### src/rtl/control_unit_mc.sv
`timescale 1ns/1ps
// control_unit_mc: registered instruction decoder with a multi-cycle multiply path.
// Single-cycle classes issue one cycle after accept; a multiply parks the FSM in
// MUL and issues its result MUL_LAT cycles after accept.
//
// state | meaning
// IDLE  | accepting requests, single-cycle decode path
// MUL   | multiply in flight, counter running, no new requests taken
module control_unit_mc #(
    parameter int MUL_LAT = 4,
    parameter int EN_MUL  = 1
) (
    input  logic       clk,
    input  logic       rst,
    input  logic       in_valid,
    output logic       in_ready,
    input  logic       S_In,
    input  logic [1:0] Mode,
    input  logic [3:0] Op_Code,
    input  logic       Stall,
    input  logic       Flush,
    output logic       out_valid,
    output logic       Mem_R_En,
    output logic       Mem_W_En,
    output logic       WB_En,
    output logic       B,
    output logic       S_Out,
    output logic [3:0] Exe_CMD,
    output logic       Illegal,
    output logic       Busy
);

    typedef enum logic {IDLE = 1'b0, MUL = 1'b1} state_t;

    state_t     state_q, state_d;
    logic [3:0] cnt_q, cnt_d;
    logic       mul_s_q, mul_s_d;

    logic       out_valid_q, out_valid_d;
    logic       mem_r_q, mem_r_d;
    logic       mem_w_q, mem_w_d;
    logic       wb_q, wb_d;
    logic       b_q, b_d;
    logic       s_out_q, s_out_d;
    logic [3:0] exe_q, exe_d;
    logic       illegal_q, illegal_d;

    logic       accept;
    logic       is_mul;
    logic       cnt_term;

    logic       dec_mem_r, dec_mem_w, dec_wb, dec_b, dec_s, dec_illegal;
    logic [3:0] dec_exe;

    assign in_ready = !rst && !Flush && !Stall && (state_q == IDLE);
    assign accept   = in_valid && in_ready;
    assign is_mul   = (Mode == 2'b11) && (EN_MUL != 0);
    // The counter lands on 0 on the same edge that registers the result, so the
    // terminal compare is against 1; this gives issue exactly MUL_LAT cycles after accept.
    assign cnt_term = (state_q == MUL) && (cnt_q == 4'd1) && !Stall && !Flush;

    // Combinational decode of the single-cycle instruction classes.
    always_comb begin
        dec_mem_r   = 1'b0;
        dec_mem_w   = 1'b0;
        dec_wb      = 1'b0;
        dec_b       = 1'b0;
        dec_s       = S_In;
        dec_illegal = 1'b0;
        dec_exe     = 4'b0000;
        case (Mode)
            2'b00: begin
                dec_wb = 1'b1;
                case (Op_Code)
                    4'b1101: dec_exe = 4'b0001;
                    4'b1111: dec_exe = 4'b1001;
                    4'b0100: dec_exe = 4'b0010;
                    4'b0101: dec_exe = 4'b0011;
                    4'b0010: dec_exe = 4'b0100;
                    4'b0110: dec_exe = 4'b0101;
                    4'b0000: dec_exe = 4'b0110;
                    4'b1100: dec_exe = 4'b0111;
                    4'b0001: dec_exe = 4'b1000;
                    4'b1010: begin
                        dec_exe = 4'b0100;
                        dec_wb  = 1'b0;
                    end
                    4'b1000: begin
                        dec_exe = 4'b0110;
                        dec_wb  = 1'b0;
                    end
                    default: begin
                        dec_illegal = 1'b1;
                        dec_wb      = 1'b0;
                        dec_s       = 1'b0;
                    end
                endcase
            end
            2'b01: begin
                dec_exe   = 4'b0010;
                dec_mem_r = S_In;
                dec_wb    = S_In;
                dec_mem_w = !S_In;
            end
            2'b10: begin
                dec_b = 1'b1;
                dec_s = 1'b0;
            end
            default: begin
                // Only reached with multiply decode disabled.
                dec_illegal = 1'b1;
                dec_s       = 1'b0;
            end
        endcase
    end

    // State, counter and output register update; rst dominates everything.
    always_ff @(posedge clk) begin
        if (rst) begin
            state_q     <= IDLE;
            cnt_q       <= 4'd0;
            mul_s_q     <= 1'b0;
            out_valid_q <= 1'b0;
            mem_r_q     <= 1'b0;
            mem_w_q     <= 1'b0;
            wb_q        <= 1'b0;
            b_q         <= 1'b0;
            s_out_q     <= 1'b0;
            exe_q       <= 4'd0;
            illegal_q   <= 1'b0;
        end else begin
            state_q     <= state_d;
            cnt_q       <= cnt_d;
            mul_s_q     <= mul_s_d;
            out_valid_q <= out_valid_d;
            mem_r_q     <= mem_r_d;
            mem_w_q     <= mem_w_d;
            wb_q        <= wb_d;
            b_q         <= b_d;
            s_out_q     <= s_out_d;
            exe_q       <= exe_d;
            illegal_q   <= illegal_d;
        end
    end

    // Next-state logic: enter MUL on an accepted multiply, leave on terminal count or Flush.
    always_comb begin
        state_d = state_q;
        case (state_q)
            IDLE: if (accept && is_mul) state_d = MUL;
            MUL:  if (Flush || cnt_term) state_d = IDLE;
            default: state_d = IDLE;
        endcase
    end

    // Multiply counter and captured S bit; Stall freezes the count.
    always_comb begin
        cnt_d   = cnt_q;
        mul_s_d = mul_s_q;
        if (Flush) begin
            cnt_d = 4'd0;
        end else if (accept && is_mul) begin
            cnt_d   = 4'(MUL_LAT - 1);
            mul_s_d = S_In;
        end else if (state_q == MUL && !Stall) begin
            cnt_d = cnt_q - 4'd1;
        end
    end

    // Output register next values: Flush clears, Stall holds, otherwise issue or go idle.
    always_comb begin
        out_valid_d = out_valid_q;
        mem_r_d     = mem_r_q;
        mem_w_d     = mem_w_q;
        wb_d        = wb_q;
        b_d         = b_q;
        s_out_d     = s_out_q;
        exe_d       = exe_q;
        illegal_d   = illegal_q;
        if (Flush || !Stall) begin
            out_valid_d = 1'b0;
            mem_r_d     = 1'b0;
            mem_w_d     = 1'b0;
            wb_d        = 1'b0;
            b_d         = 1'b0;
            s_out_d     = 1'b0;
            exe_d       = 4'd0;
            illegal_d   = 1'b0;
            if (!Flush && accept && !is_mul) begin
                out_valid_d = 1'b1;
                mem_r_d     = dec_mem_r;
                mem_w_d     = dec_mem_w;
                wb_d        = dec_wb;
                b_d         = dec_b;
                s_out_d     = dec_s;
                exe_d       = dec_exe;
                illegal_d   = dec_illegal;
            end else if (cnt_term) begin
                out_valid_d = 1'b1;
                wb_d        = 1'b1;
                s_out_d     = mul_s_q;
                exe_d       = 4'b1010;
            end
        end
    end

    assign out_valid = out_valid_q;
    assign Mem_R_En  = mem_r_q;
    assign Mem_W_En  = mem_w_q;
    assign WB_En     = wb_q;
    assign B         = b_q;
    assign S_Out     = s_out_q;
    assign Exe_CMD   = exe_q;
    assign Illegal   = illegal_q;
    assign Busy      = (state_q == MUL);

endmodule

### config.mk
export PLATFORM = ihp-sg13g2
export DESIGN_NAME = control_unit_mc
export DESIGN_NICKNAME = d
export VERILOG_FILES = /design/src/rtl/control_unit_mc.sv
export SDC_FILE = /design/constraint.sdc
export NUM_CORES = 1
export LEC_CHECK = 0
export BUFFER_PORTS_ARGS = -buffer_cell sg13g2_buf_2
export CORE_AREA = 35 35 98 101
export DETAILED_ROUTE_END_ITERATION = 8
export DIE_AREA = 0 0 133 136
export PLACE_DENSITY = 0.67
export SYNTH_ARGS = -nofsm -noshare
export SYNTH_HDL_FRONTEND = slang
export SYNTH_SLANG_ARGS = --single-unit
export TNS_END_PERCENT = 30
### constraint.sdc
create_clock -name clk -period 1.4 [get_ports clk]
set_clock_uncertainty 0.05 [all_clocks]
set_input_delay 0.07 -clock clk [delete_from_list [all_inputs] [get_ports clk]]
set_output_delay 0.07 -clock clk [all_outputs]
set_load 0.1 [all_outputs]
==> key figures, run 1 <==
Run status
  – Status: finished clean

Floorplanning
  – Die X: 133 um
  – Die H: 136 um
  – Core area: about 3800 um2
  – Tapcell count: 0
  – Num ports: 25
  – Die ar.: 18100 um2
  – Initial Utilization: 43.9%
  – Rows: 16

Synthesis
  – Biggest area consumer among synthesized cells: dfrbpq_1
  – Syn avg cell area: 15.9 um2
  – Post-synthesis mux area share: 0%
  – Top cells by area, synth: dfrbpq_1 (50%), a221oi_1 (5.2%), a21oi_1 (4.3%)
  – Xor and xnor fraction of the mapped netlist area: 3.47%
  – Unique masters post-synth: 25
  – Post-synthesis compound-gate area fraction: between 10% and 20%
  – Sequential share of the synthesized area: 49.8%
  – Main combinational cell family by area after synthesis: simple AND/OR/NAND/NOR gates
  – Syn Inst Count: 105
  – Share of the synthesized area in the top cell type: about 50%
  – Yosys warns: 1
  – Synthesized cell area: approximately 1700 um2
  – #FFs+latches synth: 17
  – Post-synthesis simple-gate area fraction: a little over a quarter

Global routing
  – GRT overflow: 0
  – Initial antenna violation count: 0
  – Vias in the first global route: 851
  – Global Route Usage Sum: 2.84%
  – Largest net degree at the start of global routing: 9
  – First-pass GRT wire length: about 5.3 mm

CTS
  – CTS tree: built
  – CTS H-tree lvls: 2
  – Clock root buffer: buf_2
  – Clock Sinks: 17
  – Clock Tree Buf Depth: 2
  – # resized after CTS: 0
  – Clk slew on worst S/H paths: 60 ps
  – Clock latency on the worst-skew pair: 200 ps
  – CTS Buf Count: 5

Routing
  – Via count: 845
  – DR vias/cell: around 5.5
  – Routed WL per cell: 23.0 um
  – Starting DRT DRC Count: 94
  – DRT Wirelength: about 3.5 mm
  – Remaining antenna violation count: 0
  – Drt drc: 0
  – Pre-Repair DR Iteration Count: 4

Pwr
  – Tot Pwr: 953 uW
  – PD cells: 457 nW/um2
  – Lkg Pwr: 0.112 uW
  – Max IR drop VDD: ~2.9 mV

Timing
  – Pins over their fanout limit: 0
  – RSZ-0062 raised after global routing: false
  – Slew HR: a little under nine tenths
  – Final setup violation count: 0
  – Final period util: 88.1%
  – Fmax: 811 MHz
  – Post-route setup TNS: 0 ps
  – Tmin final: 1230 ps
  – Slew Viols, Final: 0
  – Least-Margin Pin Slew: 369 ps
  – Hold WS: around 34 ps
  – Final Hold Viols: 0

Worst setup path
  – WP data required: 1400 ps
  – Worst setup SP type: flip-flop
  – Worst reg2reg startpoint: Busy$_SDFF_PP0_
  – Reg2reg end: WB_En$_SDFFE_PP0P_
  – Critical path class: reg2reg
  – Reg2Reg Setup Slack: approximately 170 ps
  – Worst Setup End Kind: flip-flop
  – CP max FO: 5
  – Critical path arrival: 1230 ps
  – Cell count of the worst reg-to-reg path: 4

Min path
  – Hold WC Path Type: in2reg
  – Worst hold path endpoint: B$_SDFFE_PP0P_
  – Hold Crit Depth: 3
  – Worst hold start: in_valid

Layout
  – Design Area, Final: approximately 2100 um2
  – Reg area: ~830 um2
  – Multi-input gate area: 762 um2
  – Fill count: 233
  – Nets: 165
  – Number of antenna diodes: 0
  – Most frequent cells in the layout: buf_2 (29), tiehi (17), dfrbpq_1 (16)
  – Final core utilization: 54.8%
  – Commonest non-fill, non-tap cell in the layout: buf_2
  – Ratio of cells with drive above 1 in the final layout: 21.4%
  – Area growth from synthesis to layout: 24.8%

Placement
  – RD Place Congestion: 0.486
  – Buffers added on ports: 24
  – Placed instance area: 2010 um2
  – HPWL Detailed: 2.93 mm

Run
  – Max_cap viols: 0
[what timing repair did]
action	4_1_cts	5_1_grt
setup buffers	0	0
hold buffers	1	0
hold endpoints to repair	5	0
[metal layers]
layer   wire, um  track usage (%)
Metal4        57           0.0254
Metal5         0                0
Metal3      1450             4.22
Metal2      2030             7.51
[worst max-delay path by stage]
stage / from / to / slack (ps)
3_3_place_gp: rst / S_Out$_SDFFE_PP0P_ / 190
4_1_cts: Busy$_SDFF_PP0_ / WB_En$_SDFFE_PP0P_ / 150
6_report: Busy$_SDFF_PP0_ / WB_En$_SDFFE_PP0P_ / 170
5_1_grt: Busy$_SDFF_PP0_ / WB_En$_SDFFE_PP0P_ / 40
2_1_floorplan: Busy$_SDFF_PP0_ / mul_s_q$_SDFFE_PP0P_ / 20
3_5_place_dp: rst / WB_En$_SDFFE_PP0P_ / 160
[cells in the mapped netlist]
| master | instances |
|---|---|
| nand3b_1 | 1 |
| o21ai_1 | 5 |
| a21o_1 | 2 |
| inv_1 | 8 |
| a21oi_2 | 1 |
| nor4_1 | 2 |
| xnor2_1 | 3 |
| xor2_1 | 1 |
| nand4_1 | 3 |
| inv_4 | 1 |
| tiehi | 1 |
| dfrbpq_1 | 17 |
| or4_1 | 2 |
| a21oi_1 | 8 |
| nand3_1 | 5 |
| nor3_1 | 3 |
| nand2b_1 | 6 |
| nor2b_1 | 4 |
| buf_1 | 2 |
| nor3_2 | 1 |
| nand2_1 | 8 |
| nor2_1 | 8 |
| a22oi_1 | 2 |
| a221oi_1 | 6 |
| or2_1 | 5 |
[power by group]
group / internal, uW / switching, uW
Clock: 77.3 / 113
Combinational: 29.4 / 68.5
Sequential: 662 / 2.41
[final cells by class]
| class | count | area share (%) |
|---|---|---|
| Inverter | 9 | 2.61 |
| Multi-Input combinational cell | 76 | 36.6 |
| Clock buffer | 5 | 2.18 |
| Tie cell | 17 | 5.92 |
| Clock inverter | 3 | 0.783 |
| Sequential cell | 17 | 40.0 |
| Timing Repair Buffer | 27 | 11.9 |
[cell families after synthesis]
family / count (synthesis)
AND/OR/NAND/NOR: 48
flip-flops: 17
XOR/XNOR: 4
other: 1
AO/OA/AOI/OAI: 24
buffers and inverters: 11
[worst max-delay path: stages (launching register included)]
cell and delay [ps]:
dfrbpq_2 200, or4_1 280, nor4_1 310, nor3_1 90, a221oi_1 160
[through the flow]
step | worst slack [ps] | instances
floorplan | 19.4 | 121
detailed placement | 163 | 145
finish | 167 | 154
global placement | 189 | 145
CTS | 153 | 154
global route | 41.7 | 154
Power figures use the tool's default switching activity.
==> inputs of run 2 (changes only) <==
--- a/config.mk
+++ b/config.mk
@@ -7,9 +7,11 @@
 export LEC_CHECK = 0
 export BUFFER_PORTS_ARGS = -buffer_cell sg13g2_buf_2
 export CORE_AREA = 35 35 98 101
+export CTS_CLUSTER_DIAMETER = 150
 export DETAILED_ROUTE_END_ITERATION = 8
 export DIE_AREA = 0 0 133 136
 export PLACE_DENSITY = 0.67
+export REMOVE_ABC_BUFFERS = 1
 export SYNTH_ARGS = -nofsm -noshare
 export SYNTH_HDL_FRONTEND = slang
 export SYNTH_SLANG_ARGS = --single-unit
==> run 2 against run 1 <==
Compared with the run above: sequential cell count is the same; hold slack lost 16 ps; sequential share of layout area grew 0.12 points; combinational power is essentially flat; setup slack gained 1.9 ps; die area is the same; cell count is the same; global-route usage is essentially flat; critical endpoint is now S_Out$_SDFFE_PP0P_; largest power group unchanged.
==> key figures, run 2 (synthesis gave the netlist of run 1 again) <==
Global routing
  – Metal3 GRT Util: ~4.9%
  – Initial antenna violation count: 0
  – Metal2 Use GR: 6.74%
  – Global routing Metal4 resource utilization: 0%
  – Vias in the first global route: 906
  – GRT Max-Usage Layer: Metal2
  – Largest net degree at the start of global routing: 9
  – First-pass GRT wire length: around 5.6 mm
  – Global Route Usage Sum: 2.86%
  – GRT overflow: 0

Routing
  – Via count: 838
  – Routed Metal4 length: 42 um
  – Metal3 WL: 1.71 mm
  – Starting DRT DRC Count: 56
  – Pre-Repair DR Iteration Count: 4
  – DR vias/cell: 5.44
  – Drt drc: 0
  – Wire length on Metal2: 1.95 mm
  – DRT Wirelength: 3.70 mm
  – Remaining antenna violation count: 0
  – Routed WL per cell: 24.0 um

Floorplanning
  – Tapcell count: 0
  – Die ar.: 18100 um2
  – Num ports: 25
  – Die X: about 130 um
  – Initial Utilization: a little over two fifths
  – Core area: 3800 um2
  – Die H: 136 um
  – Rows: 16

Worst setup path
  – WP data required: 1390 ps
  – Worst setup SP type: flip-flop
  – Worst Setup End Kind: flip-flop
  – Critical path class: reg2reg
  – CP max FO: 5
  – Critical path arrival: ~1200 ps
  – Reg2Reg Setup Slack: approximately 170 ps
  – Worst reg2reg startpoint: Busy$_SDFF_PP0_
  – Cell count of the worst reg-to-reg path: 4
  – Reg2reg end: S_Out$_SDFFE_PP0P_

CTS
  – Hold buffer count at CTS: 0
  – Clock Tree Buf Depth: 2
  – Setup bufs post-CTS: 0
  – CTS tree: built
  – CTS H-tree lvls: 2
  – CTS Buf Count: 5
  – Clk slew on worst S/H paths: about 60 ps
  – Clock Sinks: 17
  – Clock root buffer: buf_2
  – Clock latency on the worst-skew pair: approximately 180 ps
  – # resized after CTS: 0

Layout
  – Most frequent cells in the layout: buf_2 (29), dfrbpq_1 (17), tiehi (17)
  – Design Area, Final: 2070 um2
  – Commonest non-fill, non-tap cell in the layout: buf_2
  – Nets: around 170
  – Final std cells w/o fill: 154
  – Ratio of cells with drive above 1 in the final layout: 20.8%
  – Area growth from synthesis to layout: 24.1%
  – Number of antenna diodes: 0
  – Final core utilization: between 50% and 60%

Timing
  – Least-Margin Pin Slew: 336 ps
  – RSZ-0062 raised after global routing: false
  – Slew HR: between 80% and 90%
  – Tmin final: around 1200 ps
  – Final setup violation count: 0
  – Post-route setup TNS: 0 ps
  – Slew Viols, Final: 0
  – Fmax: 812 MHz
  – Final period util: approximately 88%
  – Hold WS: 17.8 ps
  – Pins over their fanout limit: 0
  – Final Hold Viols: 0

Pwr
  – PD cells: 460 nW/um2
  – Lkg Pwr: 0.113 uW
  – Max IR drop VDD: 2.17 mV

Min path
  – Hold WC Path Type: in2reg
  – Worst hold path endpoint: Illegal$_SDFFE_PP0P_
  – Hold Crit Depth: 2
  – Worst hold start: rst

Run
  – Max_cap viols: 0

Run status
  – Status: finished clean

Placement
  – RD Place Congestion: 0.503
  – Buffers added on ports: 24
  – Placed instance area: 2010 um2
  – HPWL Detailed: 3.04 mm
  – Cells after DPL: 146
run 2: cell types whose count changed in the layout (fill, tap and decap cells not counted):
cell	change
dfrbpq_1	+1
dlygate4sd3_1	-1
dfrbpq_2	-1
buf_1	+1
run 2: where the power goes:
| part | switching, uW | internal (uW) |
|---|---|---|
| registers | 2.35 | 661 |
| clock network | 116 | 77.6 |
| logic | 69.6 | 28.0 |
| total | 188 | 767 |
run 2: layout make-up:
class                      instances  area [um2]
sequential                        17         833
fill                             231        1730
inverter                           9        54.4
clock inverter                     3        16.3
timing repair buffer              27         240
multi-input combinational         76         762
clock buffer                       5        45.4
tie                               17         123
run 2: through the flow:
stage          setup WS (ps)  total power [uW]
6_report                 168               954
5_1_grt                 66.6               988
4_1_cts                  152               962
3_5_place_dp             159               772
3_3_place_gp             184               769
2_1_floorplan           -115               734
run 2: critical path, cell delays in order, from the launching register on:
cell	delay (ps)
dfrbpq_1	200
or4_1	280
nor4_1	290
a221oi_1	100
a221oi_1	160
run 2: routing by layer:
metal   vias to the layer above  share of wire [%]
Metal5                        -                  0
Metal4                        0                1.1
Metal3                       15                 46
Metal2                      362                 53
Metal1                      461                  -
run 2: worst max-delay path by stage:
stage	cells past startpoint	start	slack, ps	end
final	4	Busy$_SDFF_PP0_	170	S_Out$_SDFFE_PP0P_
after global routing	4	Busy$_SDFF_PP0_	70	S_Out$_SDFFE_PP0P_
after CTS	4	Busy$_SDFF_PP0_	150	S_Out$_SDFFE_PP0P_
after detailed placement	5	rst	160	S_Out$_SDFFE_PP0P_
after global placement	5	rst	180	S_Out$_SDFFE_PP0P_
after floorplan	5	Busy$_SDFF_PP0_	-120	mul_s_q$_SDFFE_PP0P_
==> inputs of run 3 (changes only) <==
--- a/config.mk
+++ b/config.mk
@@ -7,11 +7,11 @@
 export LEC_CHECK = 0
 export BUFFER_PORTS_ARGS = -buffer_cell sg13g2_buf_2
 export CORE_AREA = 35 35 98 101
+export CTS_BUF_LIST = sg13g2_buf_16
 export CTS_CLUSTER_DIAMETER = 150
 export DETAILED_ROUTE_END_ITERATION = 8
 export DIE_AREA = 0 0 133 136
 export PLACE_DENSITY = 0.67
-export REMOVE_ABC_BUFFERS = 1
 export SYNTH_ARGS = -nofsm -noshare
 export SYNTH_HDL_FRONTEND = slang
 export SYNTH_SLANG_ARGS = --single-unit
==> run 3 against run 2 <==
Compared with the run above: combinational power fell by 0.9%; total power up 53%; setup slack improved by 4.1 ps; non-clock buffer count is 1 lower; wire length shrank 3.6%; critical path type unchanged; critical endpoint is now WB_En$_SDFFE_PP0P_.
==> key figures, run 3 (synthesis gave the netlist of run 1 again) <==
Global routing
  – Initial antenna violation count: 0
  – GRT overflow: 0
  – Vias in the first global route: 856
  – Global Route Usage Sum: under 10%
  – First-pass GRT wire length: 5.40 mm
  – Largest net degree at the start of global routing: 9

Pwr
  – Clk pwr share: between 40% and 50%
  – PD cells: 650 nW/um2
  – Lkg Pwr: 0.109 uW
  – P_int: 1220 uW
  – Max IR drop VDD: 7.47 mV
  – Power share of the combinational group: 6.6%
  – Switch Pwr: 241 uW
  – Proportion of power drawn by flip-flops and latches: 45.9%
  – Switch share: 16.5%

Layout
  – Most frequent cells in the layout: buf_2 (24), tiehi (17), dfrbpq_1 (16)
  – Final std cells w/o fill: 153
  – Area growth from synthesis to layout: 34.6%
  – Ratio of cells with drive above 1 in the final layout: 21.6%
  – Commonest non-fill, non-tap cell in the layout: buf_2
  – Design Area, Final: 2250 um2
  – Number of antenna diodes: 0
  – Fill count: around 220
  – Nets: about 160

Placement
  – Pre-CTS setup slack: between 150 and 200 ps
  – HPWL Detailed: 2.93 mm
  – Buffers added on ports: 24
  – RD Place Congestion: between 0.4 and 0.5
  – Placed instance area: 2010 um2
  – Cells after DPL: ~150

Routing
  – DRT Wirelength: 3.57 mm
  – Via count: 841
  – Metal3 WL: about 1.5 mm
  – Starting DRT DRC Count: 47
  – Routed WL per cell: 23.3 um
  – Wire length on Metal2: 2.02 mm
  – Top Metal Used: Metal4
  – DR vias/cell: 5.50
  – Routed Metal4 length: 37 um
  – Remaining antenna violation count: 0
  – Drt drc: 0
  – Pre-Repair DR Iteration Count: 3

Timing
  – Fmax: 815 MHz
  – Hold WS: around 60 ps
  – Final Hold Viols: 0
  – RSZ-0062 raised after global routing: false
  – Final setup violation count: 0
  – Pins over their fanout limit: 0
  – Worst setup margin: 173 ps
  – Slew HR: approximately 85%
  – Final period util: 87.7%
  – Tmin final: 1230 ps
  – Slew Viols, Final: 0
  – Least-Margin Pin Slew: 381 ps
  – Post-route setup TNS: 0 ps

CTS
  – CTS tree: built
  – Clock Sinks: 17
  – Hold buffer count at CTS: 0
  – Clock latency on the worst-skew pair: 130 ps
  – CTS H-tree lvls: 2
  – Clock Tree Buf Depth: 2
  – Clk slew on worst S/H paths: 20 ps
  – Setup bufs post-CTS: 0
  – CTS Buf Count: 5
  – # resized after CTS: 0
  – Clock root buffer: buf_16

Worst setup path
  – Critical path class: reg2reg
  – Reg2Reg Setup Slack: 170 ps
  – WP data required: approximately 1300 ps
  – Worst path slowest cell: nor4_1
  – CP delay by family, top: simple AND/OR/NAND/NOR gates
  – Critical path buffers and inverters: 0
  – CP max FO: 5
  – Critical path arrival: 1160 ps
  – Worst Setup End Kind: flip-flop
  – Worst setup SP type: flip-flop
  – Worst path cell trace: or4_1, nor4_1, nor3_1, a221oi_1
  – Critical Path Max Stage Delay: ~300 ps

Floorplanning
  – Core area: between 3000 and 4000 um2
  – Die X: 133 um
  – Initial Utilization: a little over two fifths
  – Tapcell count: 0
  – Num ports: 25
  – Die ar.: 18100 um2
  – Die H: 136 um
  – Rows: 16

Run status
  – Status: finished clean

Run
  – Max_cap viols: 0

Min path
  – Hold WC Path Type: in2reg
==> run 3: layout make-up <==
type	instances	area, um2	share of cell area, %
clock buffers	5	227	10.1
clock inverters	3	16.3	0.726
inverters	9	54.4	2.42
multi-input cells	76	762	33.9
flip-flops and latches	17	835	37.1
tie cells	17	123	5.48
repair buffers	26	232	10.3
==> run 3: final timing paths <==
| path | cells past startpoint | end | from |
|---|---|---|---|
| setup / recovery | 4 | WB_En$_SDFFE_PP0P_ | Busy$_SDFF_PP0_ |
| hold / removal | 2 | Exe_CMD[0]$_SDFFE_PP0P_ | rst |
| setup reg to reg | 4 | WB_En$_SDFFE_PP0P_ | Busy$_SDFF_PP0_ |
| hold reg to reg | 2 | Illegal$_SDFFE_PP0P_ | Illegal$_SDFFE_PP0P_ |
==> run 3: per-layer routing <==
metal	global-route usage, %	vias to the layer above
Metal5	0	-
Metal1	-	460
Metal2	7.33	377
Metal3	4.59	4
Metal4	0	0
==> run 3: power groups by stage <==
| stage | logic, uW | registers (uW) | clock network (uW) |
|---|---|---|---|
| 2_1_floorplan | 39.8 | 697 | 0 |
| 3_3_place_gp | 94.7 | 675 | 0 |
| 3_5_place_dp | 95.7 | 675 | 0 |
| 4_1_cts | 96.2 | 671 | 708 |
| 5_1_grt | 105 | 671 | 729 |
| 6_report | 96.8 | 671 | 695 |
==> run 3: metrics by stage <==
step / util [%] / total power, uW
floorplan: - / 737
global placement: 52.8 / 769
detailed placement: 52.8 / 771
CTS: 59.2 / 1480
global route: 59.2 / 1510
finish: 59.2 / 1460
==> run 3: worst reg2reg max path, delay by kind of cell, from the launching register on <==
kind	cells	stage delay (ps)
DFF	1	190
AOI/OAI and AO/OA	1	170
and+or+nand+nor	3	680
